--- src/rtl/mpt_response_stage_pkg.sv ---
// Shared types for the MPT response stage.
// Holds the packed pipeline transaction, the fault-cause and access-type enums,
// and the buffered response entry.
package mpt_response_stage_pkg;

  localparam int unsigned SPA_FIELD_W = 24;

  typedef enum logic [2:0] {
    NO_ERROR       = 3'd0,
    NOT_VALID_ADDR = 3'd1,
    RESERVED_BITS  = 3'd2,
    BAD_LEVEL      = 3'd3,
    MISALIGNED     = 3'd4
  } page_format_fault_e;

  typedef enum logic {
    MPT_WALKING_RUN  = 1'b0,
    MPT_WALKING_SKIP = 1'b1
  } mpt_walking_e;

  typedef enum logic [1:0] {
    ACCESS_READ  = 2'd0,
    ACCESS_WRITE = 2'd1,
    ACCESS_EXEC  = 2'd2,
    ACCESS_RSVD  = 2'd3
  } access_type_e;

  localparam logic [1:0] FAULT_NONE   = 2'd0;
  localparam logic [1:0] FAULT_FORMAT = 2'd1;
  localparam logic [1:0] FAULT_ACCESS = 2'd2;

  // Completed beat from the checker pipeline; 32 bits total.
  // The SPA field carries the low SPA_FIELD_W bits of the address and is
  // zero-extended when echoed.
  typedef struct packed {
    logic                   valid;
    mpt_walking_e           walking;
    page_format_fault_e     format_error;
    logic                   access_error;
    access_type_e           access_type;
    logic [SPA_FIELD_W-1:0] spa;
  } mptw_transaction_t;

  // One decoded response held in the FIFO.
  typedef struct packed {
    logic                   allow;
    logic [1:0]             fault;
    page_format_fault_e     cause;
    access_type_e           access_type;
    logic [SPA_FIELD_W-1:0] spa;
  } resp_entry_t;

endpackage

--- src/rtl/mpt_response_stage_if.sv ---
// Handshake bundle for mpt_response_stage.
// Upstream pipeline port: stage_slave_valid / stage_slave_ready / stage_slave_data.
// Requester port: resp_valid_o / resp_ready_i plus the decoded response fields.
// Modport slave is the stage side, master is the pipeline/requester side.
interface mpt_response_stage_if #(
  parameter int unsigned DATA_WIDTH = 32,
  parameter int unsigned SPA_WIDTH  = 64
);

  logic                                        stage_slave_valid;
  logic                                        stage_slave_ready;
  logic [DATA_WIDTH-1:0]                       stage_slave_data;
  logic                                        resp_valid_o;
  logic                                        resp_ready_i;
  logic                                        resp_allow_o;
  logic [1:0]                                  resp_fault_o;
  mpt_response_stage_pkg::page_format_fault_e  resp_cause_o;
  logic [SPA_WIDTH-1:0]                        resp_spa_o;
  mpt_response_stage_pkg::access_type_e        resp_access_type_o;

  modport slave (
    input  stage_slave_valid, stage_slave_data, resp_ready_i,
    output stage_slave_ready, resp_valid_o, resp_allow_o, resp_fault_o,
           resp_cause_o, resp_spa_o, resp_access_type_o
  );

  modport master (
    output stage_slave_valid, stage_slave_data, resp_ready_i,
    input  stage_slave_ready, resp_valid_o, resp_allow_o, resp_fault_o,
           resp_cause_o, resp_spa_o, resp_access_type_o
  );

endinterface

--- src/rtl/mpt_response_stage.sv ---
// Last stage of the MPT checker pipeline.
// Drops bubbles, decodes each real beat into a permit/format-fault/access-fault
// response, buffers it in a FIFO and returns responses in push order.
// Ports:
//   clk_i, rst_ni      clock, asynchronous active-low reset
//   flush_i            synchronous flush of all buffered responses
//   bus (slave)        upstream beat handshake and requester response port
//   stat_allow_cnt_o   popped permitted responses (saturating)
//   stat_deny_cnt_o    popped denied responses (saturating)
// Optional feature: define MPT_RESP_STATS_EN to build the statistics counters;
// otherwise both stat ports are tied to zero.
module mpt_response_stage
  import mpt_response_stage_pkg::*;
#(
  parameter int unsigned PIPELINE_SLAVE_DATA_WIDTH = 32,
  parameter int unsigned FIFO_DEPTH                = 4,
  parameter int unsigned SPA_WIDTH                 = 64
) (
  input  logic                  clk_i,
  input  logic                  rst_ni,
  input  logic                  flush_i,
  mpt_response_stage_if.slave   bus,
  output logic [31:0]           stat_allow_cnt_o,
  output logic [31:0]           stat_deny_cnt_o
);

  localparam int unsigned AW     = $clog2(FIFO_DEPTH);
  localparam int unsigned CW     = AW + 1;
  localparam int unsigned TXN_W  = $bits(mptw_transaction_t);

  if (PIPELINE_SLAVE_DATA_WIDTH != TXN_W) begin : g_bad_width
    $error("PIPELINE_SLAVE_DATA_WIDTH must equal the transaction width");
  end
  if (FIFO_DEPTH < 2 || (FIFO_DEPTH & (FIFO_DEPTH - 1)) != 0) begin : g_bad_depth
    $error("FIFO_DEPTH must be a power of two >= 2");
  end

  mptw_transaction_t beat;
  resp_entry_t       new_entry;
  resp_entry_t       head;
  resp_entry_t       mem [FIFO_DEPTH];
  logic [AW-1:0]     rd_ptr;
  logic [AW-1:0]     wr_ptr;
  logic [CW-1:0]     count;
  logic [CW-1:0]     count_next;
  logic              ready_q;
  logic              empty;
  logic              push;
  logic              pop;
  logic              unused_walking;

  assign beat = mptw_transaction_t'(bus.stage_slave_data);

  // Walking state only matters upstream; it never produces a fault here.
  assign unused_walking = (beat.walking == MPT_WALKING_SKIP);

  assign empty = (count == '0);
  // Flush wins over both ends of the FIFO in its cycle.
  assign push  = bus.stage_slave_valid & ready_q & beat.valid & ~flush_i;
  assign pop   = ~empty & bus.resp_ready_i & ~flush_i;

  // Decode: format fault has priority over access fault.
  always_comb begin
    new_entry             = '0;
    new_entry.cause       = NO_ERROR;
    new_entry.fault       = FAULT_NONE;
    new_entry.access_type = beat.access_type;
    new_entry.spa         = beat.spa;
    if (beat.format_error != NO_ERROR) begin
      new_entry.fault = FAULT_FORMAT;
      new_entry.cause = beat.format_error;
    end else if (beat.access_error) begin
      new_entry.fault = FAULT_ACCESS;
    end
    new_entry.allow = (new_entry.fault == FAULT_NONE);
  end

  // Occupancy after this edge.
  always_comb begin
    count_next = count;
    if (flush_i) begin
      count_next = '0;
    end else if (push && !pop) begin
      count_next = count + CW'(1);
    end else if (pop && !push) begin
      count_next = count - CW'(1);
    end
  end

  // Pointers, count and the registered upstream ready.
  always_ff @(posedge clk_i or negedge rst_ni) begin
    if (!rst_ni) begin
      rd_ptr  <= '0;
      wr_ptr  <= '0;
      count   <= '0;
      ready_q <= 1'b1;
    end else begin
      count   <= count_next;
      ready_q <= (count_next != CW'(FIFO_DEPTH));
      if (flush_i) begin
        rd_ptr <= '0;
        wr_ptr <= '0;
      end else begin
        if (push) wr_ptr <= wr_ptr + AW'(1);
        if (pop)  rd_ptr <= rd_ptr + AW'(1);
      end
    end
  end

  // Response storage.
  always_ff @(posedge clk_i or negedge rst_ni) begin
    if (!rst_ni) begin
      for (int i = 0; i < FIFO_DEPTH; i++) begin
        mem[i] <= '0;
      end
    end else if (push) begin
      mem[wr_ptr] <= new_entry;
    end
  end

  // Head of FIFO drives the response port; fields read as zero when empty.
  assign head                   = mem[rd_ptr];
  assign bus.stage_slave_ready  = ready_q;
  assign bus.resp_valid_o       = ~empty;
  assign bus.resp_allow_o       = ~empty & head.allow;
  assign bus.resp_fault_o       = empty ? FAULT_NONE : head.fault;
  assign bus.resp_cause_o       = empty ? NO_ERROR : head.cause;
  assign bus.resp_access_type_o = empty ? ACCESS_READ : head.access_type;
  assign bus.resp_spa_o         = empty ? '0 : SPA_WIDTH'(head.spa);

`ifdef MPT_RESP_STATS_EN
  logic [31:0] allow_cnt;
  logic [31:0] deny_cnt;

  // Saturating counts of popped responses.
  always_ff @(posedge clk_i or negedge rst_ni) begin
    if (!rst_ni) begin
      allow_cnt <= '0;
      deny_cnt  <= '0;
    end else if (pop) begin
      if (head.allow) begin
        if (allow_cnt != '1) allow_cnt <= allow_cnt + 32'd1;
      end else begin
        if (deny_cnt != '1) deny_cnt <= deny_cnt + 32'd1;
      end
    end
  end

  assign stat_allow_cnt_o = allow_cnt;
  assign stat_deny_cnt_o  = deny_cnt;
`else
  assign stat_allow_cnt_o = '0;
  assign stat_deny_cnt_o  = '0;
`endif

endmodule
--- src/flat_wrapper.sv ---
// flat-port wrapper written by rule: the top's interface ports become plain ports
module mpt_response_stage_flat import mpt_response_stage_pkg::*;
#(
  parameter int unsigned PIPELINE_SLAVE_DATA_WIDTH = 32,
  parameter int unsigned FIFO_DEPTH                = 4,
  parameter int unsigned SPA_WIDTH                 = 64
)
  (clk_i, rst_ni, flush_i, stat_allow_cnt_o, stat_deny_cnt_o, bus_stage_slave_valid, bus_stage_slave_data, bus_resp_ready_i, bus_stage_slave_ready, bus_resp_valid_o, bus_resp_allow_o, bus_resp_fault_o, bus_resp_cause_o, bus_resp_spa_o, bus_resp_access_type_o);
  mpt_response_stage_if #(.SPA_WIDTH(SPA_WIDTH)) bus_i ();
  input  logic clk_i;
  input  logic rst_ni;
  input  logic flush_i;
  output logic [31:0] stat_allow_cnt_o;
  output logic [31:0] stat_deny_cnt_o;
  input wire logic [$bits(bus_i.stage_slave_valid)-1:0] bus_stage_slave_valid;
  input wire logic [$bits(bus_i.stage_slave_data)-1:0] bus_stage_slave_data;
  input wire logic [$bits(bus_i.resp_ready_i)-1:0] bus_resp_ready_i;
  output wire logic [$bits(bus_i.stage_slave_ready)-1:0] bus_stage_slave_ready;
  output wire logic [$bits(bus_i.resp_valid_o)-1:0] bus_resp_valid_o;
  output wire logic [$bits(bus_i.resp_allow_o)-1:0] bus_resp_allow_o;
  output wire logic [$bits(bus_i.resp_fault_o)-1:0] bus_resp_fault_o;
  output wire logic [$bits(bus_i.resp_cause_o)-1:0] bus_resp_cause_o;
  output wire logic [$bits(bus_i.resp_spa_o)-1:0] bus_resp_spa_o;
  output wire logic [$bits(bus_i.resp_access_type_o)-1:0] bus_resp_access_type_o;
  assign bus_i.stage_slave_valid = bus_stage_slave_valid;
  assign bus_i.stage_slave_data = bus_stage_slave_data;
  assign bus_i.resp_ready_i = bus_resp_ready_i;
  assign bus_stage_slave_ready = bus_i.stage_slave_ready;
  assign bus_resp_valid_o = bus_i.resp_valid_o;
  assign bus_resp_allow_o = bus_i.resp_allow_o;
  assign bus_resp_fault_o = bus_i.resp_fault_o;
  assign bus_resp_cause_o = bus_i.resp_cause_o;
  assign bus_resp_spa_o = bus_i.resp_spa_o;
  assign bus_resp_access_type_o = bus_i.resp_access_type_o;
  mpt_response_stage #(.PIPELINE_SLAVE_DATA_WIDTH(PIPELINE_SLAVE_DATA_WIDTH), .FIFO_DEPTH(FIFO_DEPTH), .SPA_WIDTH(SPA_WIDTH)) u_core (.clk_i(clk_i), .rst_ni(rst_ni), .flush_i(flush_i), .bus(bus_i), .stat_allow_cnt_o(stat_allow_cnt_o), .stat_deny_cnt_o(stat_deny_cnt_o));
endmodule
--- config.mk ---
export PLATFORM = ihp-sg13g2
export DESIGN_NAME = mpt_response_stage_flat
export DESIGN_NICKNAME = d
export VERILOG_FILES = /design/src/rtl/mpt_response_stage_pkg.sv /design/src/rtl/mpt_response_stage_if.sv /design/src/rtl/mpt_response_stage.sv /design/src/flat_wrapper.sv
export SDC_FILE = /design/constraint.sdc
export NUM_CORES = 1
export LEC_CHECK = 0
export ABC_AREA = 1
export BUFFER_PORTS_ARGS = -buffer_cell sg13g2_buf_2
export CORE_ASPECT_RATIO = 1.2
export CORE_MARGIN = 17
export CORE_UTILIZATION = 35
export CTS_CLUSTER_DIAMETER = 80
export DETAILED_ROUTE_END_ITERATION = 7
export SLEW_MARGIN = 10
export SYNTH_ARGS = -nofsm -noshare
export SYNTH_HDL_FRONTEND = slang
export SYNTH_SLANG_ARGS = --single-unit
--- constraint.sdc ---
create_clock -name clk_i -period 1.2 [get_ports clk_i]
set_clock_uncertainty 0.1 [all_clocks]
set_input_delay 0.24 -clock clk_i [delete_from_list [all_inputs] [get_ports clk_i]]
set_output_delay 0.24 -clock clk_i [all_outputs]
set_load 0.01 [all_outputs]
==> flow_summary.ini, run 1 <==
[status]
outcome = complete, but fails checks
violations = fanout limit, setup timing

[setup_path]
cp-start-kind = register
crit_required_ns = 0.86
path_max_fanout = 8
setup.worst_path.class = register to primary output
cp.arrival_ns = 1.21
end_kind = primary output

[layout]
num-fill-cells = 1984
utilization_pct = 51.6
area_growth_pct = 43.3
drive_gt1_share_pct = 31.4
n_antenna_cell = 0
nets = 1156

[die]
io_pins = 175
rows = 54
initial_core_util_pct = 36.0
fp.dieW_um = 209
core_area_um2 = 35600
taps = 0
die_h_um = 243
die_area_um2 = 50800

[pwr]
total_power_mw = 14.9
p_leak_nw = 1250
powerDensity_nw_per_um2 = 812
ir_drop_uv = 11000

[routing]
drc = 0
wl_per_cell_um = 24.9
detail_route.first_pass.iterations = 4
vias = 5986
drt-initial-drc-count = 227
avgViaCountPerCell = 5.32
ant_nets = 0
totalWireLength_um = 28000

[logic_synthesis]
seq_area_frac_synth_pct = 52.1
avgSynthCellArea_um2 = 15.0
yosysMostFrequentCell = dfrbpq_1
synthCells = 855
post-synth-top-area-cell = dfrbpq_1
netlist_area_um2 = 12800
yosys_warnings = 1
ys_ff_latch = 136
yosysUniqueCellTypes = 22
yosys-top-cells-area = dfrbpq_1 52%, a21oi_1 9.4%, o21ai_1 7.1%
synth_ff_type = dfrbpq_1
netlist_top_cells_count = 136 x dfrbpq_1, 132 x a21oi_1, 123 x buf_1
synth_top_area_share_pct = 52.1

[clocking]
clkLatencyLatePin_ns = 0.38
cts-root-buf = buf_8
cts_tree = done
clock-sinks = 136
clk_pin_slew_ns = 0.03
htree_levels = 5
cts_max_path_buffers = 3
cts_buffers = 49

[place]
numPortBuffers = 69
hpwl_um = 20000
gp_congestion = 0.543

[grt]
grt_antenna_before_repair = 0
grt_pass1_wl_um = 41500
grt_start_max_net_pins = 17
grt_usage_pct = 7.07
grt.overflow.total = 0
grt_pass1_vias = 6255

[timing]
timing.final.crit_share_pct = 129
fmax_mhz = 644
layout_setup_ws_ns = -0.353
relSlewSlack_pct = 89.9
tightest_slew_ns = 0.252
finalHoldViolCount = 0
period_minus_slack_ns = 1.55
rsz0062_at_grt = true
setup_viol = 41
final_max_slew_viol_count = 0
drv_fanout = 1

[job]
cap_violations = 0

[min_path]
hold_class = input port to register
==> final cells by class <==
| cell class | count | area, um2 | area share, % |
|---|---|---|---|
| multi-input cells | 485 | 4700 | 25.6 |
| repair buffers | 268 | 4240 | 23.1 |
| tie cells | 104 | 755 | 4.12 |
| flip-flops and latches | 136 | 6670 | 36.4 |
| inverters | 75 | 426 | 2.32 |
| clock inverters | 8 | 43.5 | 0.237 |
| clock buffers | 49 | 1500 | 8.20 |
==> placed cells by master, fill, tap and decap left out <==
master / n
a21oi_1: 89
a21oi_2: 43
and3_2: 1
buf_1: 55
buf_16: 41
buf_2: 96
buf_4: 12
buf_8: 82
dfrbpq_1: 132
dfrbpq_2: 4
dlygate4sd3_1: 31
inv_1: 81
inv_4: 1
inv_8: 1
mux2_1: 6
nand2_1: 37
nand2_2: 36
nand2b_1: 59
nand3_1: 35
nor2_1: 38
nor2_2: 32
nor2b_1: 3
nor2b_2: 2
nor3_1: 2
nor3_2: 2
o21ai_1: 100
tielo: 104
==> what timing repair did <==
action                                  in CTS  in global routing
resized for setup                           47                161
hold buffers                                30                  1
setup buffers                               12                 16
endpoints found under the hold margin      102                  2
pin swaps                                   39                 27
endpoints found under the setup margin      33                137
==> per-layer routing <==
layer,up-vias,wire (um),track usage [%],share of wire [%]
Metal3,75,11500,11.0,41
Metal1,3206,-,-,-
Metal2,2705,16000,17.9,57
Metal5,-,0,0,0
Metal4,0,452,0,1.6
==> cell families (layout without fill, tap and decap cells) <==
group / after synthesis / count (layout) / share of synthesized area (%)
flops: 136 / 136 / 52.1
other cells: 1 / 104 / 0.0567
mux: 6 / 6 / 0.851
simple gates: 247 / 247 / 15.8
buf+inv: 233 / 400 / 14.7
compound gates: 232 / 232 / 16.4
==> registers in the layout (all words and copies together) (netlist names) <==
name	cells
u_core.rd_ptr	2
u_core.mem	128
u_core.count	3
u_core.wr_ptr	2
u_core.bus.stage_slave_ready	1
==> worst paths after layout <==
check | startpoint | endpoint | slack (ns) | depth (start not counted)
max in group asynchronous | rst_ni | u_core.mem[54] | 0.34 | 5
worst min register to register | u_core.mem[69] | u_core.mem[69] | 0.18 | 2
worst min-delay path | bus_stage_slave_data[26] | u_core.mem[63] | 0.04 | 4
min in group asynchronous | rst_ni | u_core.rd_ptr[0] | 0.18 | 2
worst max register to register | u_core.bus.stage_slave_ready | u_core.mem[103] | -0.04 | 8
worst max-delay path | u_core.rd_ptr[0] | bus_resp_spa_o[15] | -0.35 | 7
==> per-stage QoR <==
step | setup slack (ns) | cells | area [um2] | hold WS [ns] | setup TNS, ns
after floorplan | 0.0647 | 958 | 13500 | 0.165 | 0
after global placement | -0.139 | 1011 | 14600 | 0.175 | -10.44
after detailed placement | -0.153 | 1012 | 14600 | 0.178 | -12.96
after CTS | -0.328 | 1110 | 17000 | 0.0106 | -9.60
after global routing | -0.459 | 1125 | 18300 | 0.0323 | -17.94
final | -0.353 | 1125 | 18300 | 0.0385 | -9.34
==> power breakdown <==
part | switching [mW] | total [mW] | internal, mW
registers | 0.234 | 7.37 | 7.14
clock network | 1.67 | 5.64 | 3.97
logic | 0.932 | 1.88 | 0.949
==> critical path, stage by stage, from the launching register on <==
cell,delay [ns]
dfrbpq_2,0.21
buf_8,0.11
buf_16,0.09
buf_16,0.07
nand2b_1,0.04
nand3_1,0.07
a21oi_1,0.12
buf_2,0.12
No activity file was read; power rests on OpenSTA's default activity.
==> inputs of run 2 (changes only) <==
Settings changed: RECOVER_POWER set to 25, SLEW_MARGIN 10 to 20.
==> run 2 against run 1 <==
The run still ends with fanout limit, setup timing unresolved. Utilization shrank 0.18 points. Hold slack about the same. Routed wire length about the same. Global-route usage unchanged. Total power barely moved. Cell count unchanged. Register-to-register slack barely moved.
==> flow_summary.ini, run 2 (synthesis results as in run 1) <==
[setup_path]
end_kind = primary output
path_max_fanout = 8
crit_top_cell = buf_16
crit_required_ns = 0.86
max_stage_delay_ns = 0.21
r2r_setup_slack_ns = -0.04
cp-start-kind = register
setup.worst_path.class = register to primary output
cp_cell_sequence = buf_8 -> buf_16 -> buf_16 -> nand2b_1 -> nand3_1 -> a21oi_1 -> buf_2
cp_slowest_cell = dfrbpq_2
cp.arrival_ns = 1.21

[timing]
period_minus_slack_ns = 1.55
setup_tns_ns = -9.38
tightest_slew_ns = 0.283
fmax_mhz = 643
relSlewSlack_pct = 88.7
setup_viol = 41
rsz0062_at_grt = true
drv_fanout = 1
layout_setup_ws_ns = -0.355
final_max_slew_viol_count = 0
timing.final.crit_share_pct = 130
finalHoldViolCount = 0

[die]
io_pins = 175
core_area_um2 = 35600
initial_core_util_pct = 36.0
fp.dieW_um = 209
rows = 54
die_area_um2 = 50800
taps = 0
die_h_um = 243

[routing]
totalWireLength_um = 28000
vias = 6007
drc = 0
ant_nets = 0
drt-initial-drc-count = 232
detail_route.first_pass.iterations = 4
wl_per_cell_um = 24.9
avgViaCountPerCell = 5.34

[clocking]
clk_pin_slew_ns = 0.03
clock-sinks = 136
cts_tree = done
htree_levels = 5
cts-root-buf = buf_8
cts_max_path_buffers = 3
cts_buffers = 49
clkLatencyLatePin_ns = 0.38

[layout]
nets = 1156
largest_reg_flops = 128
drive_gt1_share_pct = 30.6
num-fill-cells = 1995
design_area_um2 = 18300
final_cell_mix = 132 x dfrbpq_1, 104 x tielo, 100 x o21ai_1
layout_commonest_cell = dfrbpq_1
area_growth_pct = 42.8
utilization_pct = 51.4
n_antenna_cell = 0
top_register = u_core.mem
largestRegisters = u_core.mem (128), u_core.count (3)

[pwr]
ir_drop_uv = 11000
powerDensity_nw_per_um2 = 814
p_leak_nw = 1250

[place]
numPortBuffers = 69
gp_congestion = 0.543
dpl_cell_area_um2 = 14600
hpwl_um = 20000

[min_path]
hold_class = input port to register

[job]
cap_violations = 0

[grt]
grt.overflow.total = 0
grt_pass1_wl_um = 41500
grt_start_max_net_pins = 17
grt_usage_pct = 7.07
grt_pass1_vias = 6255
grt_antenna_before_repair = 0

[status]
violations = fanout limit, setup timing
outcome = complete, but fails checks
[run 2: cell types whose count changed in the layout (fill, tap and decap cells not counted)]
cell / delta
buf_4: -1
buf_8: -3
buf_1: +9
buf_2: -5
[run 2: final cells by class]
class                   instances  area [um2]  share of cell area, %
tie cells                     104         755                   4.13
multi-input cells             485        4700                   25.7
clock buffers                  49        1500                   8.23
repair buffers                268        4170                   22.8
clock inverters                 8        43.5                  0.238
flip-flops and latches        136        6670                   36.5
inverters                      75         426                   2.33
[run 2: stage by stage]
| step | instances | power (mW) | worst slack, ns | hold slack [ns] |
|---|---|---|---|---|
| finish | 1125 | 14.9 | -0.355 | 0.0386 |
| global route | 1125 | 15.4 | -0.459 | 0.0323 |
| CTS | 1110 | 14.7 | -0.328 | 0.0106 |
| detailed placement | 1012 | 8.91 | -0.153 | 0.178 |
| global placement | 1011 | 8.86 | -0.139 | 0.175 |
| floorplan | 958 | 8.36 | 0.0647 | 0.165 |
[run 2: report_power, final]
group          total [mW]  switching (mW)  internal [mW]
Sequential           7.37           0.233           7.14
Combinational        1.87           0.932          0.938
Clock                5.64            1.68           3.97
Total                14.9            2.84           12.0
[run 2: critical path: cells and delay by family, from the launching register on]
| family | cells | cell delay [ns] |
|---|---|---|
| AO/OA/AOI/OAI | 1 | 0.12 |
| buffers and inverters | 4 | 0.39 |
| flip-flops | 1 | 0.21 |
| AND/OR/NAND/NOR | 2 | 0.11 |
[run 2: repair_timing]
item / 4_1_cts / 5_1_grt
endpoints found under the setup margin: 33 / 137
hold buffers: 30 / 1
pin swaps: 39 / 27
hold endpoints to repair: 102 / 2
setup buffers: 12 / 16
resized for setup: 47 / 161
[run 2: path summary, 6_finish.rpt]
path	startpoint	end	depth (start not counted)
setup / recovery	u_core.rd_ptr[0]	bus_resp_spa_o[15]	7
hold / removal	bus_stage_slave_data[26]	u_core.mem[63]	4
setup reg to reg	u_core.bus.stage_slave_ready	u_core.mem[103]	8
hold reg to reg	u_core.mem[69]	u_core.mem[69]	2
max in group asynchronous	rst_ni	u_core.mem[54]	5
min in group asynchronous	rst_ni	u_core.mem[70]	2
[run 2: routing by layer]
layer	wire length, um	part of all wire (%)	global-route usage (%)
Metal5	0	0	0
Metal3	11500	41	11.0
Metal2	16000	57	17.9
Metal4	393	1.4	0
==> inputs of run 3 (changes only) <==
Settings changed: PLACE_DENSITY set to 0.53.
==> run 3 against run 2 <==
The run still ends with fanout limit, setup timing unresolved. Routed wire length decreased by 2.6%. Largest power group unchanged. Highest routed layer unchanged. Worst setup slack improved by 0.012 ns. Sequential power about the same.
==> flow_summary.ini, run 3 (synthesis results as in run 1) <==
[die]
core_area_um2 = 35600
fp.dieW_um = 209
taps = 0
io_pins = 175
initial_core_util_pct = 36.0
die_h_um = 243
rows = 54
die_area_um2 = 50800

[setup_path]
cp.arrival_ns = 1.20
r2r_setup_slack_ns = 0
path_max_fanout = 8
end_kind = primary output
crit_required_ns = 0.86
cp-start-kind = register
setup.worst_path.class = register to primary output

[grt]
grt_start_max_net_pins = 17
grt_usage_pct = 6.92
grt.overflow.total = 0
grt_pass1_vias = 6339
grt_antenna_before_repair = 0
grt_pass1_wl_um = 40700

[clocking]
htree_levels = 5
cts_tree = done
cts_buffers = 49
clkLatencyLatePin_ns = 0.37
cts_max_path_buffers = 3
clock-sinks = 136
cts-root-buf = buf_8
clk_pin_slew_ns = 0.02

[timing]
setup_viol = 33
setup_tns_ns = -9.53
finalHoldViolCount = 0
drv_fanout = 1
layout_setup_ws_ns = -0.343
final_max_slew_viol_count = 0
relSlewSlack_pct = 89.5
fmax_mhz = 648
holdWs_ns = 0.0351
tightest_slew_ns = 0.263
timing.final.crit_share_pct = 129
rsz0062_at_grt = true
period_minus_slack_ns = 1.54

[routing]
wl_metal3_um = 12300
vias = 5949
drc = 0
detail_route.first_pass.iterations = 4
drt-initial-drc-count = 210
wl_per_cell_um = 23.9
avgViaCountPerCell = 5.21
ant_nets = 0
wl_metal2_um = 14800
totalWireLength_um = 27200
dr_wl_metal4_um = 242

[pwr]
power.switching_mw = 2.80
seqPwrFrac_pct = 49.4
clkPwrFrac_pct = 37.7
swShare_pct = 18.8
p_leak_nw = 1240
intPower_mw = 12.1
ir_drop_uv = 13700
pwr-share-comb_pct = 12.9
powerDensity_nw_per_um2 = 812

[status]
violations = fanout limit, setup timing
outcome = complete, but fails checks

[place]
dpl_cell_area_um2 = 14500
numPortBuffers = 69
gp_congestion = 0.570
dpl.cell_count = 1015
hpwl_um = 19900

[min_path]
hold_class = input port to register

[job]
cap_violations = 0

[layout]
top_register = u_core.mem
stdcell_count = 1142
layout_commonest_cell = dfrbpq_1
num-fill-cells = 2010
largestRegisters = u_core.mem (128), u_core.count (3)
largest_reg_flops = 128
final_cell_mix = 131 x dfrbpq_1, 104 x tielo, 100 x o21ai_1
utilization_pct = 51.6
n_antenna_cell = 0
nets = 1173
area_growth_pct = 43.4
drive_gt1_share_pct = 28.2
design_area_um2 = 18400
-- run 3: cell count changes in the layout (fill, tap and decap cells not counted), sizes merged --
cell  before  now
buf      286  303
-- run 3: layer usage --
| metal | global-route usage, % | up-vias | part of all wire [%] |
|---|---|---|---|
| Metal4 | 0 | 0 | 0.89 |
| Metal1 | - | 3259 | - |
| Metal3 | 11.5 | 51 | 45 |
| Metal2 | 16.6 | 2639 | 54 |
| Metal5 | 0 | - | 0 |
-- run 3: cell type report --
class / count / area [um2] / share of cell area (%)
sequential: 136 / 6670 / 36.3
multi-input combinational: 485 / 4670 / 25.4
clock buffer: 49 / 1500 / 8.19
timing repair buffer: 285 / 4300 / 23.4
tie: 104 / 755 / 4.11
clock inverter: 8 / 43.5 / 0.237
inverter: 75 / 419 / 2.28
-- run 3: final timing paths --
| kind | depth (start not counted) | start | endpoint |
|---|---|---|---|
| hold reg to reg | 2 | u_core.mem[92] | u_core.mem[92] |
| max in group asynchronous | 4 | rst_ni | u_core.mem[58] |
| hold / removal | 4 | bus_stage_slave_data[26] | u_core.mem[63] |
| setup / recovery | 8 | u_core.rd_ptr[0] | bus_resp_spa_o[6] |
| setup reg to reg | 11 | u_core.count[0] | u_core.count[1] |
| min in group asynchronous | 1 | rst_ni | u_core.mem[82] |
-- run 3: power groups by stage --
stage / clock, mW / combinational (mW) / sequential, mW
floorplan: 0 / 1.04 / 7.32
global placement: 0 / 1.48 / 7.37
detailed placement: 0 / 1.50 / 7.38
CTS: 5.69 / 1.75 / 7.34
global route: 5.91 / 2.13 / 7.41
finish: 5.62 / 1.92 / 7.36
-- run 3: timing repair --
| item | CTS | global route |
|---|---|---|
| setup endpoints to repair | 34 | 131 |
| gates resized for setup | 85 | 120 |
| hold endpoints to repair | 104 | 1 |
| pin swaps | 44 | 37 |
| setup buffers | 14 | 26 |
| hold buffers | 30 | 1 |
-- run 3: through the flow --
stage               total power [mW]  worst slack (ns)
finish                          14.9            -0.343
global route                    15.5            -0.467
CTS                             14.8            -0.357
detailed placement              8.88            -0.194
global placement                8.85            -0.131
floorplan                       8.36            0.0647
-- run 3: worst max-delay path, stage by stage, from the launching register on --
cell and delay (ns):
dfrbpq_2 0.20, buf_8 0.10, buf_16 0.08, buf_16 0.07
buf_8 0.07, nand2b_1 0.03, nand3_1 0.09, a21oi_2 0.08
buf_2 0.10
